===== config.mk =====
export PLATFORM = ihp-sg13g2
export DESIGN_NAME = shift_seq_reg_flat
export DESIGN_NICKNAME = d
export VERILOG_FILES = /design/src/rtl/shift_seq_reg_if.sv /design/src/rtl/shift_seq_reg.sv /design/src/flat_wrapper.sv
export SDC_FILE = /design/constraint.sdc
export NUM_CORES = 1
export LEC_CHECK = 0
export ABC_AREA = 1
export BUFFER_PORTS_ARGS = -buffer_cell sg13g2_buf_4
export CAP_MARGIN = 0
export CORE_MARGIN = 20
export CORE_UTILIZATION = 48
export DETAILED_ROUTE_END_ITERATION = 6
export PLACE_DENSITY = 0.77
export SLEW_MARGIN = 10
export SYNTH_ARGS = -nofsm -noshare
export SYNTH_HDL_FRONTEND = slang
export SYNTH_SLANG_ARGS = --single-unit
export TNS_END_PERCENT = 20

===== constraint.sdc =====
create_clock -name clk -period 0.8 [get_ports clk]
set_input_delay 0.08 -clock clk [delete_from_list [all_inputs] [get_ports clk]]
set_output_delay 0.08 -clock clk [all_outputs]
set_load 0.005 [all_outputs]

===== src/rtl/shift_seq_reg_if.sv =====
// Handshake and data bundle for shift_seq_reg: the load/start controls go in,
// and the register contents and sequencer status come out.
interface shift_seq_reg_if #(
  parameter int WIDTH = 8,
  parameter int CNT_W = 4
);
  logic             load_en;
  logic [WIDTH-1:0] load_data;
  logic             start;
  logic [CNT_W-1:0] amount;
  logic [2:0]       mode;
  logic             serial_in;
  logic [WIDTH-1:0] q;
  logic             serial_out;
  logic             busy;
  logic             done;

  modport master (
    output load_en, load_data, start, amount, mode, serial_in,
    input  q, serial_out, busy, done
  );

  modport slave (
    input  load_en, load_data, start, amount, mode, serial_in,
    output q, serial_out, busy, done
  );
endinterface


===== src/rtl/shift_seq_reg.sv =====
// Universal shift register with a sequencer that runs an N-step shift one bit
// per cycle, reported through the busy/done handshake.
module shift_seq_reg #(
  parameter int WIDTH = 8,
  parameter int CNT_W = 4
) (
  input  logic           clk,
  input  logic           reset,
  shift_seq_reg_if.slave bus
);

  typedef enum logic {IDLE, SHIFT} state_t;

  localparam logic [2:0] M_LSL  = 3'b000;
  localparam logic [2:0] M_LSR  = 3'b001;
  localparam logic [2:0] M_ROL  = 3'b010;
  localparam logic [2:0] M_ROR  = 3'b011;
  localparam logic [2:0] M_ASR  = 3'b100;
  localparam logic [2:0] M_SIL  = 3'b101;
  localparam logic [2:0] M_SIR  = 3'b110;

  state_t           state;
  logic [CNT_W-1:0] cnt;
  logic [2:0]       mode_l;
  logic [WIDTH-1:0] q_r;
  logic             so_r;
  logic             busy_r;
  logic             done_r;
  logic [WIDTH:0]   step_nxt;

  // Returns {bit shifted out, next q}; HOLD passes the previous serial_out through.
  function automatic logic [WIDTH:0] shift_step(
    input logic [2:0]       m,
    input logic [WIDTH-1:0] d,
    input logic             si,
    input logic             so_prev
  );
    logic signed [WIDTH-1:0] ds;
    logic        [WIDTH-1:0] asr;
    ds  = d;
    asr = ds >>> 1;
    case (m)
      M_LSL:   return {d[WIDTH-1], d[WIDTH-2:0], 1'b0};
      M_LSR:   return {d[0], 1'b0, d[WIDTH-1:1]};
      M_ROL:   return {d[WIDTH-1], d[WIDTH-2:0], d[WIDTH-1]};
      M_ROR:   return {d[0], d[0], d[WIDTH-1:1]};
      M_ASR:   return {d[0], asr};
      M_SIL:   return {d[WIDTH-1], d[WIDTH-2:0], si};
      M_SIR:   return {d[0], si, d[WIDTH-1:1]};
      default: return {so_prev, d};
    endcase
  endfunction

  always_comb begin
    step_nxt = shift_step(mode_l, q_r, bus.serial_in, so_r);
  end

  always_ff @(posedge clk or posedge reset) begin
    if (reset) begin
      state  <= IDLE;
      cnt    <= '0;
      mode_l <= '0;
      q_r    <= '0;
      so_r   <= 1'b0;
      busy_r <= 1'b0;
      done_r <= 1'b0;
    end else begin
      done_r <= 1'b0;
      case (state)
        IDLE: begin
          if (bus.load_en) begin
            q_r <= bus.load_data;
          end else if (bus.start) begin
            if (bus.amount == '0) begin
              done_r <= 1'b1;
            end else begin
              mode_l <= bus.mode;
              cnt    <= bus.amount;
              state  <= SHIFT;
              busy_r <= 1'b1;
            end
          end
        end
        SHIFT: begin
          {so_r, q_r} <= step_nxt;
          cnt         <= cnt - 1'b1;
          if (cnt == CNT_W'(1)) begin
            state  <= IDLE;
            busy_r <= 1'b0;
            done_r <= 1'b1;
          end
        end
        default: state <= IDLE;
      endcase
    end
  end

  assign bus.q          = q_r;
  assign bus.serial_out = so_r;
  assign bus.busy       = busy_r;
  assign bus.done       = done_r;

endmodule


===== src/flat_wrapper.sv =====
// flat-port wrapper written by rule: the top's interface ports become plain ports
module shift_seq_reg_flat 
#(
  parameter int WIDTH = 8,
  parameter int CNT_W = 4
)
  (clk, reset, bus_load_en, bus_load_data, bus_start, bus_amount, bus_mode, bus_serial_in, bus_q, bus_serial_out, bus_busy, bus_done);
  shift_seq_reg_if #(.WIDTH(WIDTH), .CNT_W(CNT_W)) bus_i ();
  input  logic clk;
  input  logic reset;
  input wire logic [$bits(bus_i.load_en)-1:0] bus_load_en;
  input wire logic [$bits(bus_i.load_data)-1:0] bus_load_data;
  input wire logic [$bits(bus_i.start)-1:0] bus_start;
  input wire logic [$bits(bus_i.amount)-1:0] bus_amount;
  input wire logic [$bits(bus_i.mode)-1:0] bus_mode;
  input wire logic [$bits(bus_i.serial_in)-1:0] bus_serial_in;
  output wire logic [$bits(bus_i.q)-1:0] bus_q;
  output wire logic [$bits(bus_i.serial_out)-1:0] bus_serial_out;
  output wire logic [$bits(bus_i.busy)-1:0] bus_busy;
  output wire logic [$bits(bus_i.done)-1:0] bus_done;
  assign bus_i.load_en = bus_load_en;
  assign bus_i.load_data = bus_load_data;
  assign bus_i.start = bus_start;
  assign bus_i.amount = bus_amount;
  assign bus_i.mode = bus_mode;
  assign bus_i.serial_in = bus_serial_in;
  assign bus_q = bus_i.q;
  assign bus_serial_out = bus_i.serial_out;
  assign bus_busy = bus_i.busy;
  assign bus_done = bus_i.done;
  shift_seq_reg #(.WIDTH(WIDTH), .CNT_W(CNT_W)) u_core (.clk(clk), .reset(reset), .bus(bus_i));
endmodule

; ---- Yosys cells after proc, flatten, opt, wreduce, memory -nomap -nowiden
; Index checks and enable logic that the tools add are counted.
[classes]
magnitude_cmp = 0
eq_ne = 15
mux = 22
n_reduce_logical = 9
bitwise = 3
n_shift = 0
n_addsub = 1
div_mod_pow = 0
multipliers = 0
[op_table]
columns = cell, count
row1 = 9-bit one-hot mux with 7 select lines, 1
row2 = 8-bit one-hot mux with 2 select lines, 1
row3 = 1-bit two-way mux, 12
row4 = 4-bit two-way mux, 3
row5 = "2-bit != test, second input constant", 6
row6 = "3-bit == test, second input constant", 3
row7 = 8-bit two-way mux, 1
row8 = "8-bit != test, second input constant", 1
row9 = 4-bit one-hot mux with 2 select lines, 1
row10 = 4-bit AND reduction, 2
row11 = "7-bit != test, second input constant", 1
row12 = 7-bit nonzero test, 1
row13 = "3-bit by 2-bit == test with 1-bit output, second input constant", 2
row14 = 1-bit one-hot mux with 2 select lines, 3
row15 = 3-bit AND reduction, 2
row16 = "4-bit by 1-bit == test with 1-bit output, second input constant", 1
row17 = 4-bit logical NOT, 1
row18 = 2-bit AND reduction, 2
row19 = "4-bit by 1-bit subtractor with 4-bit output, second input constant", 1
row20 = "3-bit by 1-bit == test with 1-bit output, second input constant", 1
row21 = 3-bit logical NOT, 1
row22 = 1-bit NOT, 3
[totals]
latch_bits = 0
romBits = 0
out_inout_bits = 11
word_cells = 58
ram_bits = 0
in_bits = 20
register_bits = 19
memories = 0

; ---- Longest topological paths before layout
; Gate-level depths: netlist of run 1.
[depth]
depth_word = 5
depth_mapped = 9
depth_no_buf = 7

; ---- Worst setup path after synthesis of run 1
; No wires, ideal clock.
[synth_timing]
path_type = register to register
start = reg u_core.state
end = reg u_core.cnt[3]
slack_ns = -0.047
t_arrival_ns = 0.728
path_stages_with_launch = 10
cell_sequence = dfrbpq_1 > buf_16 > inv_8 > buf_16 > nor2_2 > nand2_2 > nor2_2 > nor2b_1 > nor3_1 > nor2_1
[synth_via]
elab_chain_len = 3
[synth_rtl]
columns = element, line_no
row1 = "start, declared", shift_seq_reg.sv:22  ; state_t state;
row2 = "start signal, assigned", shift_seq_reg.sv:60  ; state <= IDLE;
row3 = "start signal, assigned", shift_seq_reg.sv:79  ; state <= SHIFT;
row4 = "start signal, assigned", shift_seq_reg.sv:88  ; state <= IDLE;
row5 = 1-bit NOT, shift_seq_reg.sv:69  ; case (state)
row6 = 2-bit != test (no source line), -
row7 = 3-bit AND reduction (no source line), -
row8 = "end signal, assigned", shift_seq_reg.sv:78  ; cnt <= bus.amount;
row9 = "end signal, assigned", shift_seq_reg.sv:86  ; cnt <= cnt - 1'b1;
row10 = "end, declared", shift_seq_reg.sv:23  ; logic [CNT_W-1:0] cnt;
; Several ways; a longest one is shown, not always the timed one.
; A chain may end at the register's enable or synchronous reset.

; ---- Final worst setup path of run 1
[layout_timing]
start = reg u_core.mode_l[2]
end = reg u_core.q_r[0] (netlist: u_core.bus.q[0])
[layout_via]
elab_chain_len = 3
[layout_rtl]
columns = element, line_no
row1 = "start, declared", shift_seq_reg.sv:24  ; logic [2:0] mode_l;
row2 = "start signal, assigned", shift_seq_reg.sv:77  ; mode_l <= bus.mode;
row3 = "3-bit == test, or another cell as far along", shift_seq_reg.sv:42  ; case (m)
row4 = 9-bit one-hot mux with 7 select lines or 8-bit != test (tied branches), -
row5 = 8-bit one-hot mux with 2 select lines or 2-bit AND reduction (tied branches), -
row6 = "end signal, assigned", shift_seq_reg.sv:72  ; q_r <= bus.load_data;
row7 = "end signal, assigned", shift_seq_reg.sv:85  ; {so_r, q_r} <= step_nxt;
row8 = "end, declared", shift_seq_reg.sv:25  ; logic [WIDTH-1:0] q_r;
; Several ways; a longest one is shown, not always the timed one.

==> Flow_metrics.wiki, run 1 <==
{| class="wikitable"
! Metric !! Value
|-
| Clock-pin slew on the worst setup and hold paths || 0.07 ns
|-
| Syn_area_per_cell || 14.4 um2
|-
| Num CTS Buffers || 5
|-
| Simple-gate area share of the yosys netlist || 31.8%
|-
| Synthesis-to-layout area growth || 32.6%
|-
| Flip-flop and latch count after synthesis || 19
|-
| CTS root buffer || buf_2
|-
| Actual slew at the worst max-slew pin || 0.122 ns
|-
| Gate count after technology mapping || 143
|-
| Biggest fanout along the worst timing path || 4
|-
| Post-route DRC || 0
|-
| TritonCTS clock tree || built
|-
| Run status || finished with violations
|-
| Proportion of synthesized area in mux cells || 0%
|-
| Unique cell type count in the Yosys netlist || 20
|-
| Final hold violation count || 0
|-
| Max-capacitance violation count || 0
|-
| Headroom to the max-slew limit || approximately 95%
|-
| Max Clk Rate || 1210 MHz
|-
| Reg-to-reg setup timing slack || -0.02 ns
|-
| Compound-gate portion of the synthesized area || a little under an eighth
|-
| Via count of the first global-routing pass || ~1100
|-
| Syn_nets || between 150 and 200
|-
| Initial cell density of the core || 52.1%
|-
| Final HPWL DP || between 3000 and 4000 um
|-
| Wire length reported by the detailed router || 4140 um
|-
| Number of buffers added on ports || 30
|-
| Overflow after GRT || 0
|-
| Detailed-routed wire length on Metal3 || 1820 um
|-
| Drt first-iter violations || 69
|-
| Synthesized area || ~2000 um2
|-
| Minimum clock period after layout || 0.824 ns
|-
| Yosys Warn Count || 1
|-
| Total clock sinks || 19
|-
| Total setup violations reported at the end of the flow || 3
|-
| GRT Util Overall || under 10%
|-
| Well-tap cell count || 0
|-
| Placeable core region || 3950 um2
|-
| Total cell area at the placement stage || 2550 um2
|-
| Antenna Diode Count || 0
|-
| Peak supply drop || roughly 0.04 V
|-
| Die height || around 110 um
|-
| Setup WS pre-CTS || -0.0367 ns
|-
| Kind of capture point of the worst setup path || flip-flop
|-
| Antenna-violating nets left || 0
|-
| PwrDens || 1780 nW/um2
|-
| Slew Viols, Final || 0
|-
| Top FF cell, synth || dfrbpq_1
|-
| Routed length on Metal2 || 2220 um
|-
| RSZ-0062 raised after global routing || yes
|-
| Area of all placed cells without fillers || around 2700 um2
|-
| Maximum level of the CTS H-tree || 2
|-
| First drt pass iteration count || 4
|-
| Initial antenna violation count || 0
|-
| Data arrival time at the worst-slack endpoint || 0.92 ns
|-
| Count of nets after finishing || 219
|-
| Pin count of the biggest net entering global routing || 9
|-
| Max-fanout violation count || 0
|-
| Chip Width || 105 um
|-
| Fin crit share || 103%
|-
| Global-route wire length before repair || 6600 um
|-
| Proportion of synthesized chip area in sequential cells || 45.2%
|-
| Maximum clock insertion buffer count || 2
|-
| Average routed wire per standard cell || 20.7 um
|-
| Number of standard cells in the layout, taps in and fillers out || 200
|-
| Leakage power figure || 0.0934 uW
|-
| Full die area || 11100 um2
|-
| Number of fillers in the final layout || roughly 210
|-
| Via count of the routed design || 1093
|-
| Num rows || 16
|-
| Worst setup path class || flip-flop to flip-flop
|-
| Skew-Pair Late Insertion Delay || ~0.20 ns
|-
| Xor/xnor cell area share of the yosys netlist || 0.706%
|-
| Violations in the final reports || setup timing
|-
| Sum of internal, switching and leakage power || 4850 uW
|-
| Worst clock skew on the final layout || 0.0111 ns
|-
| Ratio of routed vias to standard cells || 5.47
|-
| Final weighted congestion of routability-driven global placement || 0.514
|-
| Metal4 wire length || around 100 um
|-
| Combinational family with the most area after synthesis || simple AND/OR/NAND/NOR gates
|-
| Total placed cells including tap cells || 191
|-
| Worst Hold Class || input pin to flip-flop
|-
| Share of post-route cells with drive strength above 1 || 35.5%
|-
| Num ports || 31
|-
| Setup crit start kind || flip-flop
|-
| Required time worst endpoint || 0.89 ns
|-
| Total Negative Setup Slacks || -0.0374 ns
|-
| Quantity of hold-fixing buffers added after cts || 0
|-
| Final worst-path setup slack || -0.0244 ns
|}
## Yosys cell counts, types with 3 or more instances
library cell | number | area [um2]
nand2b_1 | 4 | 36.3
o21ai_1 | 13 | 118
dfrbpq_1 | 19 | 931
nand2_1 | 26 | 189
a22oi_1 | 4 | 43.4
nand2_2 | 6 | 65.3
nand3_1 | 15 | 136
inv_1 | 16 | 87.1
a21oi_1 | 7 | 63.5
nor2b_1 | 3 | 27.2
nor3_1 | 5 | 45.4
nor2_1 | 14 | 102
## state kept, by name (all words and copies together), names as in the netlist
signal	flops
u_core.bus.serial_out	1
u_core.bus.q	8
u_core.cnt	4
u_core.bus.busy	1
u_core.bus.done	1
u_core.state	1
u_core.mode_l	3
## metrics by stage
stage	hold slack [ns]	util, %
after CTS	0.0251	66.3
after global placement	0.245	64.6
after floorplan	0.179	-
after detailed placement	0.251	64.6
final	0.0361	69.1
after global routing	0.00875	69.1
## metal layers
layer,global-route usage [%],up-vias,share of wire [%]
Metal3,9.10,24,44
Metal5,0,-,0
Metal2,13.7,470,54
Metal4,0.0892,0,2.4
Metal1,-,599,-
## worst paths after layout
kind                       cells after the start                  start                    end
max in group asynchronous                      3                  reset        u_core.bus.q[4]
max reg2reg                                    7       u_core.mode_l[2]        u_core.bus.q[0]
min in group asynchronous                      2                  reset        u_core.bus.q[0]
max                                            7       u_core.mode_l[2]        u_core.bus.q[0]
min                                            3            bus_mode[1]       u_core.mode_l[1]
min reg2reg                                    2  u_core.bus.serial_out  u_core.bus.serial_out
## cell families (layout without fill, tap and decap cells)
family,count (synthesis),count (layout)
AND/OR/NAND/NOR,78,78
XOR/XNOR,1,1
buffers and inverters,20,77
AO/OA/AOI/OAI,25,25
flip-flops,19,19
## repair_timing
item	CTS	global route
setup buffers	0	1
endpoints found under the setup margin	5	13
resized for setup	2	21
pin swaps	0	2
## cell type report
class | count | area (um2) | share of cell area (%)
multi-input cells | 104 | 960 | 35.2
clock inverters | 1 | 5.44 | 0.199
flip-flops and latches | 19 | 936 | 34.3
clock buffers | 7 | 59.9 | 2.19
repair buffers | 52 | 657 | 24.1
inverters | 17 | 111 | 4.06
## cell usage in the layout (no fill, tap or decap), drive strengths merged
master / n
dfrbpq: 19
a22oi: 4
a21o: 1
xnor2: 1
buf: 59
nand2: 32
a21oi: 7
o21ai: 13
nor2b: 3
nand4: 2
nor4: 1
nand3: 15
nor3: 5
nand2b: 4
inv: 18
nor2: 16
## power breakdown
group	internal [uW]	switching [uW]	total, uW
sequential	1980	308	2280
clock	156	213	369
combinational	1130	1070	2200
## critical path: stages, from the launching register on
cell and delay (ns):
dfrbpq_2 0.23, buf_1 0.09, nand2_1 0.08, nor3_1 0.12, nor2_1 0.06, nand3_1 0.04
nand2_1 0.06, nand2_1 0.04
Note: power is estimated with default switching activity, not from simulation.
==> run 2, diff against run 1 <==
--- a/config.mk
+++ b/config.mk
@@ -12,6 +12,7 @@
 export CORE_UTILIZATION = 48
 export DETAILED_ROUTE_END_ITERATION = 6
 export PLACE_DENSITY = 0.77
+export SETUP_SLACK_MARGIN = 0.1
 export SLEW_MARGIN = 10
 export SYNTH_ARGS = -nofsm -noshare
 export SYNTH_HDL_FRONTEND = slang
==> Flow_metrics.wiki, run 2 (synthesis results as in run 1) <==
{| class="wikitable"
! Metric !! Value
|-
| Antenna-violating nets left || 0 (unchanged)
|-
| Leading cell types in the layout, fill and taps excluded || buf_4, nand2_1, nand3_1, buf_1, dfrbpq_1
|-
| CTS root buffer || buf_2
|-
| Full die area || 11100 um2 (unchanged)
|-
| Antenna Diode Count || 0 (unchanged)
|-
| Setup crit start kind || flip-flop
|-
| Num CTS Buffers || 5 (unchanged)
|-
| Final weighted congestion of routability-driven global placement || 0.512 (-0.49%)
|-
| Quantity of hold-fixing buffers added after cts || 0 (unchanged)
|-
| Leakage power figure || 0.0940 uW (+0.74%)
|-
| Worst clock skew on the final layout || 0.0109 ns (-0.000277 ns)
|-
| Final hold violation count || 0 (unchanged)
|-
| Slew Viols, Final || 0 (unchanged)
|-
| Kind of capture point of the worst setup path || flip-flop
|-
| Critical path cell sequence || inv_2, nand2_2, nand2_2, buf_8, nand2_1, nand3_1, nand2_1, nand2_1
|-
| PwrDens || 1790 nW/um2 (+0.81%)
|-
| Ratio of routed vias to standard cells || 5.65 (+3.4%)
|-
| Clock-pin slew on the worst setup and hold paths || 0.06 ns (about the same)
|-
| Required time worst endpoint || 0.89 ns (about the same)
|-
| Maximum clock insertion buffer count || 2 (unchanged)
|-
| Num ports || 31 (unchanged)
|-
| TritonCTS clock tree || built
|-
| Count of nets after finishing || 220 (+0.46%)
|-
| Placeable core region || 3950 um2 (unchanged)
|-
| Via count of the routed design || 1136 (+3.9%)
|-
| Final worst-path setup slack || -0.00497 ns (+0.0195 ns)
|-
| Actual slew at the worst max-slew pin || 0.128 ns (+0.00622 ns)
|-
| Flip-flop count of the largest register, all copies and words added || 8 (unchanged)
|-
| Worst Min Path Start || bus_mode[2]
|-
| Drt first-iter violations || 83 (+20%)
|-
| Fin crit share || 101% (-2.4 points)
|-
| Detailed-routed wire length on Metal3 || 1860 um (+2.0%)
|-
| Violations in the final reports || setup timing
|-
| Area of all placed cells without fillers || 2740 um2 (+0.33%)
|-
| Most frequent standard cell in the layout excluding fill and tap cells || buf_4
|-
| Sum of internal, switching and leakage power || 4900 uW (+1.1%)
|-
| Total setup violations reported at the end of the flow || 2 (-1)
|-
| Max-fanout violation count || 0 (unchanged)
|-
| Chip Width || 105 um (unchanged)
|-
| Overflow after GRT || 0 (unchanged)
|-
| Endpoint of the most critical register-to-register path || u_core.bus.q[7]
|-
| Skew-Pair Late Insertion Delay || 0.20 ns (about the same)
|-
| Topmost layer with routed signal wires || Metal4
|-
| Beginning of the worst register-to-register path || u_core.mode_l[0]
|-
| Pin count of the biggest net entering global routing || 9 (unchanged)
|-
| Final HPWL DP || 3360 um (+2.6%)
|-
| Routed length on Metal2 || 2260 um (+1.9%)
|-
| RSZ-0062 raised after global routing || yes
|-
| Reg-to-reg setup timing slack || -0.005 ns (+0.02 ns)
|-
| Total Negative Setup Slacks || -0.00979 ns (+0.0276 ns)
|-
| Num rows || 16 (unchanged)
|-
| Headroom to the max-slew limit || 94.9% (-0.25 points)
|-
| Worst Hold Class || input pin to flip-flop
|-
| Dominant cell type by count on the critical path || nand2_1
|-
| Initial antenna violation count || 0 (unchanged)
|-
| Synthesis-to-layout area growth || 33.1%
|-
| Post-route DRC || 0 (unchanged)
|-
| Wire length reported by the detailed router || 4310 um (+4.0%)
|-
| Metal4 wire length || 187 um (+85%)
|-
| Biggest fanout along the worst timing path || 6 (+2)
|-
| Worst hold stages || 3 (unchanged)
|-
| Peak supply drop || 0.0146 V (-63%)
|-
| Max-capacitance violation count || 0 (unchanged)
|-
| Number of cells on the worst reg-to-reg path || 8 (+1)
|-
| Number of buffers added on ports || 30 (unchanged)
|-
| Initial cell density of the core || 52.1% (unchanged)
|-
| Critical-path cell with the highest stage delay || dfrbpq_2
|-
| Share of post-route cells with drive strength above 1 || 35.3% (-0.18 points)
|-
| Data arrival time at the worst-slack endpoint || 0.90 ns (-0.02 ns)
|-
| Worst setup path class || flip-flop to flip-flop
|-
| Global-route wire length before repair || 6910 um (+4.8%)
|-
| Largest incremental delay on the critical path || 0.22 ns (about the same)
|-
| First drt pass iteration count || 4 (unchanged)
|-
| Minimum clock period after layout || 0.805 ns (-0.0195 ns)
|-
| Maximum level of the CTS H-tree || 2 (unchanged)
|-
| GRT Util Overall || 5.88% (+0.31 points)
|-
| Via count of the first global-routing pass || 1152 (+2.2%)
|-
| Max Clk Rate || 1240 MHz (+2.4%)
|-
| End point of the most critical hold path || u_core.mode_l[2]
|-
| Total cell area at the placement stage || 2550 um2 (unchanged)
|-
| Total clock sinks || 19 (unchanged)
|-
| Well-tap cell count || 0 (unchanged)
|-
| Run status || finished with violations
|-
| Smallest hold slack || 0.0373 ns (+0.00119 ns)
|-
| Die height || 105 um (unchanged)
|-
| Average routed wire per standard cell || 21.4 um (+3.4%)
|}
-- run 2: cell types whose count changed in the layout (fill, tap and decap cells not counted), sizes merged --
| cell | before | now |
|---|---|---|
| buf | 59 | 60 |
-- run 2: what timing repair did --
action                                  in CTS  in global routing
resized for setup                           11                 13
endpoints found under the setup margin      18                 19
pin swaps                                    2                  3
setup buffers                                0                  2
-- run 2: stage by stage --
stage / utilization, % / cells / setup WS, ns
finish: 69.3 / 201 / -0.00497
global route: 69.3 / 201 / -0.0575
detailed placement: 64.6 / 191 / -0.0341
CTS: 67.6 / 199 / 0.00815
floorplan: - / 143 / -0.0213
global placement: 64.6 / 191 / 0.00607
-- run 2: critical path, delay by kind of cell (launching register included) --
kind	cells	cell delay [ns]
AND/OR/NAND/NOR	6	0.34
flip-flops	1	0.22
buffers and inverters	2	0.14
-- run 2: routing by layer --
layer | track usage [%] | vias to the layer above
Metal5 | 0 | -
Metal4 | 0 | 0
Metal3 | 8.93 | 44
Metal2 | 15.4 | 491
Metal1 | - | 601
-- run 2: layout make-up --
cell class | instances | area, um2
fillers | 204 | 1210
multi-input cells | 104 | 956
flip-flops and latches | 19 | 938
repair buffers | 53 | 660
inverters | 17 | 118
clock buffers | 7 | 59.9
clock inverters | 1 | 5.44
-- run 2: power by group --
group          switching, uW  internal (uW)  total (uW)
sequential               287           1980        2270
combinational           1140           1140        2280
clock                    205            156         360
-- run 2: how the worst max path moves through the flow --
| stage | startpoint | end | slack [ns] | cells after the start |
|---|---|---|---|---|
| 2_1_floorplan | u_core.state | u_core.cnt[3] | -0.02 | 9 |
| 3_3_place_gp | bus_start | u_core.mode_l[1] | 0.006 | 7 |
| 3_5_place_dp | bus_start | u_core.cnt[3] | -0.03 | 7 |
| 4_1_cts | u_core.mode_l[0] | u_core.bus.q[1] | 0.008 | 7 |
| 5_1_grt | u_core.mode_l[0] | u_core.bus.q[1] | -0.06 | 7 |
| 6_report | u_core.mode_l[0] | u_core.bus.q[7] | -0.005 | 8 |
==> run 3, diff against run 2 <==
--- a/config.mk
+++ b/config.mk
@@ -8,10 +8,10 @@
 export ABC_AREA = 1
 export BUFFER_PORTS_ARGS = -buffer_cell sg13g2_buf_4
 export CAP_MARGIN = 0
-export CORE_MARGIN = 20
-export CORE_UTILIZATION = 48
+export CORE_AREA = 20 20 83 86
 export DETAILED_ROUTE_END_ITERATION = 6
-export PLACE_DENSITY = 0.77
+export DIE_AREA = 0 0 103 106
+export PLACE_DENSITY = 0.81
 export SETUP_SLACK_MARGIN = 0.1
 export SLEW_MARGIN = 10
 export SYNTH_ARGS = -nofsm -noshare
==> constraint.sdc (replaced) <==
create_clock -name clk -period 1.01 [get_ports clk]
set_input_delay 0.101 -clock clk [delete_from_list [all_inputs] [get_ports clk]]
set_output_delay 0.101 -clock clk [all_outputs]
set_load 0.005 [all_outputs]
==> Flow_metrics.wiki, run 3 (synthesis results as in run 1) <==
{| class="wikitable"
! Metric !! Value
|-
| Run status || complete, no violations
|-
| Chip Width || 103 um (-2.3%)
|-
| Biggest fanout along the worst timing path || 6 (unchanged)
|-
| Post-layout util || 67.6% (-1.7 points)
|-
| Number of cells on the worst reg-to-reg path || 7 (-1)
|-
| PwrDens || 1410 nW/um2 (-22%)
|-
| RSZ-0062 raised after global routing || yes
|-
| Total Negative Setup Slacks || 0 ns (+0.00979 ns)
|-
| Final hold violation count || 0 (unchanged)
|-
| Fin crit share || 85.5% (-15 points)
|-
| Overflow after GRT || 0 (unchanged)
|-
| Average routed wire per standard cell || 22.4 um (+4.3%)
|-
| Worst clock skew on the final layout || 0.00649 ns (-0.00437 ns)
|-
| Peak supply drop || 0.0116 V (-21%)
|-
| Antenna Diode Count || 0 (unchanged)
|-
| Die height || 106 um (+0.50%)
|-
| Gate power share || 42.0% (-4.4 points)
|-
| Total clock sinks || 19 (unchanged)
|-
| Flip-flop count of the largest register, all copies and words added || 8 (unchanged)
|-
| Slew Viols, Final || 0 (unchanged)
|-
| Smallest hold slack || 0.0790 ns (+0.0418 ns)
|-
| Synthesis-to-layout area growth || 24.1%
|-
| Internal power component || 2390 uW (-27%)
|-
| Max-capacitance violation count || 0 (unchanged)
|-
| Post-route DRC || 0 (unchanged)
|-
| Worst Hold Class || input pin to flip-flop
|-
| Clock-pin slew on the worst setup and hold paths || 0.06 ns (about the same)
|-
| First drt pass iteration count || 4 (unchanged)
|-
| Max-fanout violation count || 0 (unchanged)
|-
| Final weighted congestion of routability-driven global placement || 0.507 (-1.0%)
|-
| Full die area || 10900 um2 (-1.9%)
|-
| Antenna-violating nets left || 0 (unchanged)
|-
| Actual slew at the worst max-slew pin || 0.200 ns (+0.0718 ns)
|-
| Worst hold stages || 3 (unchanged)
|-
| Leakage power figure || 0.0925 uW (-1.6%)
|-
| Placeable core region || 3770 um2 (-4.4%)
|-
| Setup crit start kind || flip-flop
|-
| Minimum clock period after layout || 0.863 ns (+0.0584 ns)
|-
| Global-route wire length before repair || 7020 um (+1.6%)
|-
| Worst setup path class || flip-flop to flip-flop
|-
| Share of post-route cells with drive strength above 1 || 29.6% (-5.7 points)
|-
| Data arrival time at the worst-slack endpoint || 0.92 ns (+0.02 ns)
|-
| Kind of capture point of the worst setup path || flip-flop
|-
| Maximum clock insertion buffer count || 2 (unchanged)
|-
| Initial cell density of the core || 54.5% (+2.4 points)
|-
| Num ports || 31 (unchanged)
|-
| Leading cell types in the layout, fill and taps excluded || buf_4, nand2_1, dfrbpq_1
|-
| Drt first-iter violations || 76 (-8.4%)
|-
| Maximum level of the CTS H-tree || 2 (unchanged)
|-
| Ratio of routed vias to standard cells || 6.07 (+7.5%)
|-
| Relative contribution of sequential cells to total power || 51.0% (+4.8 points)
|-
| Total setup violations reported at the end of the flow || 0 (-2)
|-
| GRT Util Overall || 5.90% (+0.018 points)
|-
| Clock share of power || 7.0% (-0.4 points)
|-
| Wire length reported by the detailed router || 4230 um (-1.9%)
|-
| Headroom to the max-slew limit || 92.0% (-2.9 points)
|-
| Count of nets after finishing || 210 (-4.5%)
|-
| Via count of the first global-routing pass || 1120 (-2.8%)
|-
| Switching component of the power || 1200 uW (-27%)
|-
| Well-tap cell count || 0 (unchanged)
|-
| Final HPWL DP || 3510 um (+4.5%)
|-
| Num rows || 16 (unchanged)
|-
| Max Clk Rate || 1160 MHz (-6.8%)
|-
| TritonCTS clock tree || built
|-
| Number of buffers added on ports || 30 (unchanged)
|-
| Skew-Pair Late Insertion Delay || 0.18 ns (-0.02 ns)
|-
| Most frequent standard cell in the layout excluding fill and tap cells || buf_4
|-
| Num CTS Buffers || 5 (unchanged)
|-
| CTS root buffer || buf_2
|-
| Initial antenna violation count || 0 (unchanged)
|-
| Via count of the routed design || 1148 (+1.1%)
|-
| Pin count of the biggest net entering global routing || 9 (unchanged)
|-
| Proportion of total power due to net switching || 33.3% (+0.12 points)
|-
| Required time worst endpoint || 1.06 ns (+0.17 ns)
|}
run 3: critical path, cell delays in order, from the launching register on:
cell	delay, ns
dfrbpq_2	0.23
inv_2	0.06
nand2_2	0.06
nand2_2	0.05
buf_1	0.09
nand2b_1	0.06
nand3_1	0.09
a22oi_1	0.09
run 3: timing repair:
action / in CTS / in global routing
setup buffers: 1 / 2
endpoints found under the setup margin: 5 / 10
pin swaps: 0 / 1
hold buffers: 0 / 0
resized for setup: 2 / 7
hold endpoints to repair: 0 / 0
run 3: metrics by stage:
stage	power, uW	cells	cell area, um2	worst slack, ns
finish	3590	189	2550	0.147
floorplan	2790	143	2060	0.163
global route	3860	189	2550	0.0715
CTS	3530	187	2520	0.0871
detailed placement	3250	180	2460	0.00502
global placement	3170	180	2460	0.0981
run 3: layer usage:
metal / vias up / track usage (%) / wire length, um
Metal2: 510 / 16.4 / 2150
Metal5: - / 0 / 0
Metal1: 578 / - / -
Metal3: 60 / 8.29 / 1800
Metal4: 0 / 0.138 / 278
run 3: power groups by stage:
| stage | logic, uW | registers [uW] | clock network (uW) |
|---|---|---|---|
| floorplan | 1060 | 1740 | 0 |
| finish | 1510 | 1830 | 252 |
| CTS | 1450 | 1810 | 259 |
| detailed placement | 1430 | 1820 | 0 |
| global placement | 1370 | 1800 | 0 |
| global route | 1710 | 1870 | 283 |
run 3: path summary, 6_finish.rpt:
| path | start | slack (ns) | endpoint |
|---|---|---|---|
| max | u_core.mode_l[0] | 0.15 | u_core.bus.q[1] |
| min | bus_mode[1] | 0.08 | u_core.mode_l[1] |
| max reg2reg | u_core.mode_l[0] | 0.15 | u_core.bus.q[1] |
| min reg2reg | u_core.bus.serial_out | 0.31 | u_core.bus.serial_out |
| max in group asynchronous | reset | 0.54 | u_core.mode_l[2] |
| min in group asynchronous | reset | 0.28 | u_core.cnt[1] |
run 3: final cells by class:
type                            instances  area, um2
Multi-Input combinational cell        104        911
Inverter                               17        111
Clock buffer                            5       45.4
Timing Repair Buffer                   43        544
Clock inverter                          1       5.44
Sequential cell                        19        936
Fill cell                             197       1220
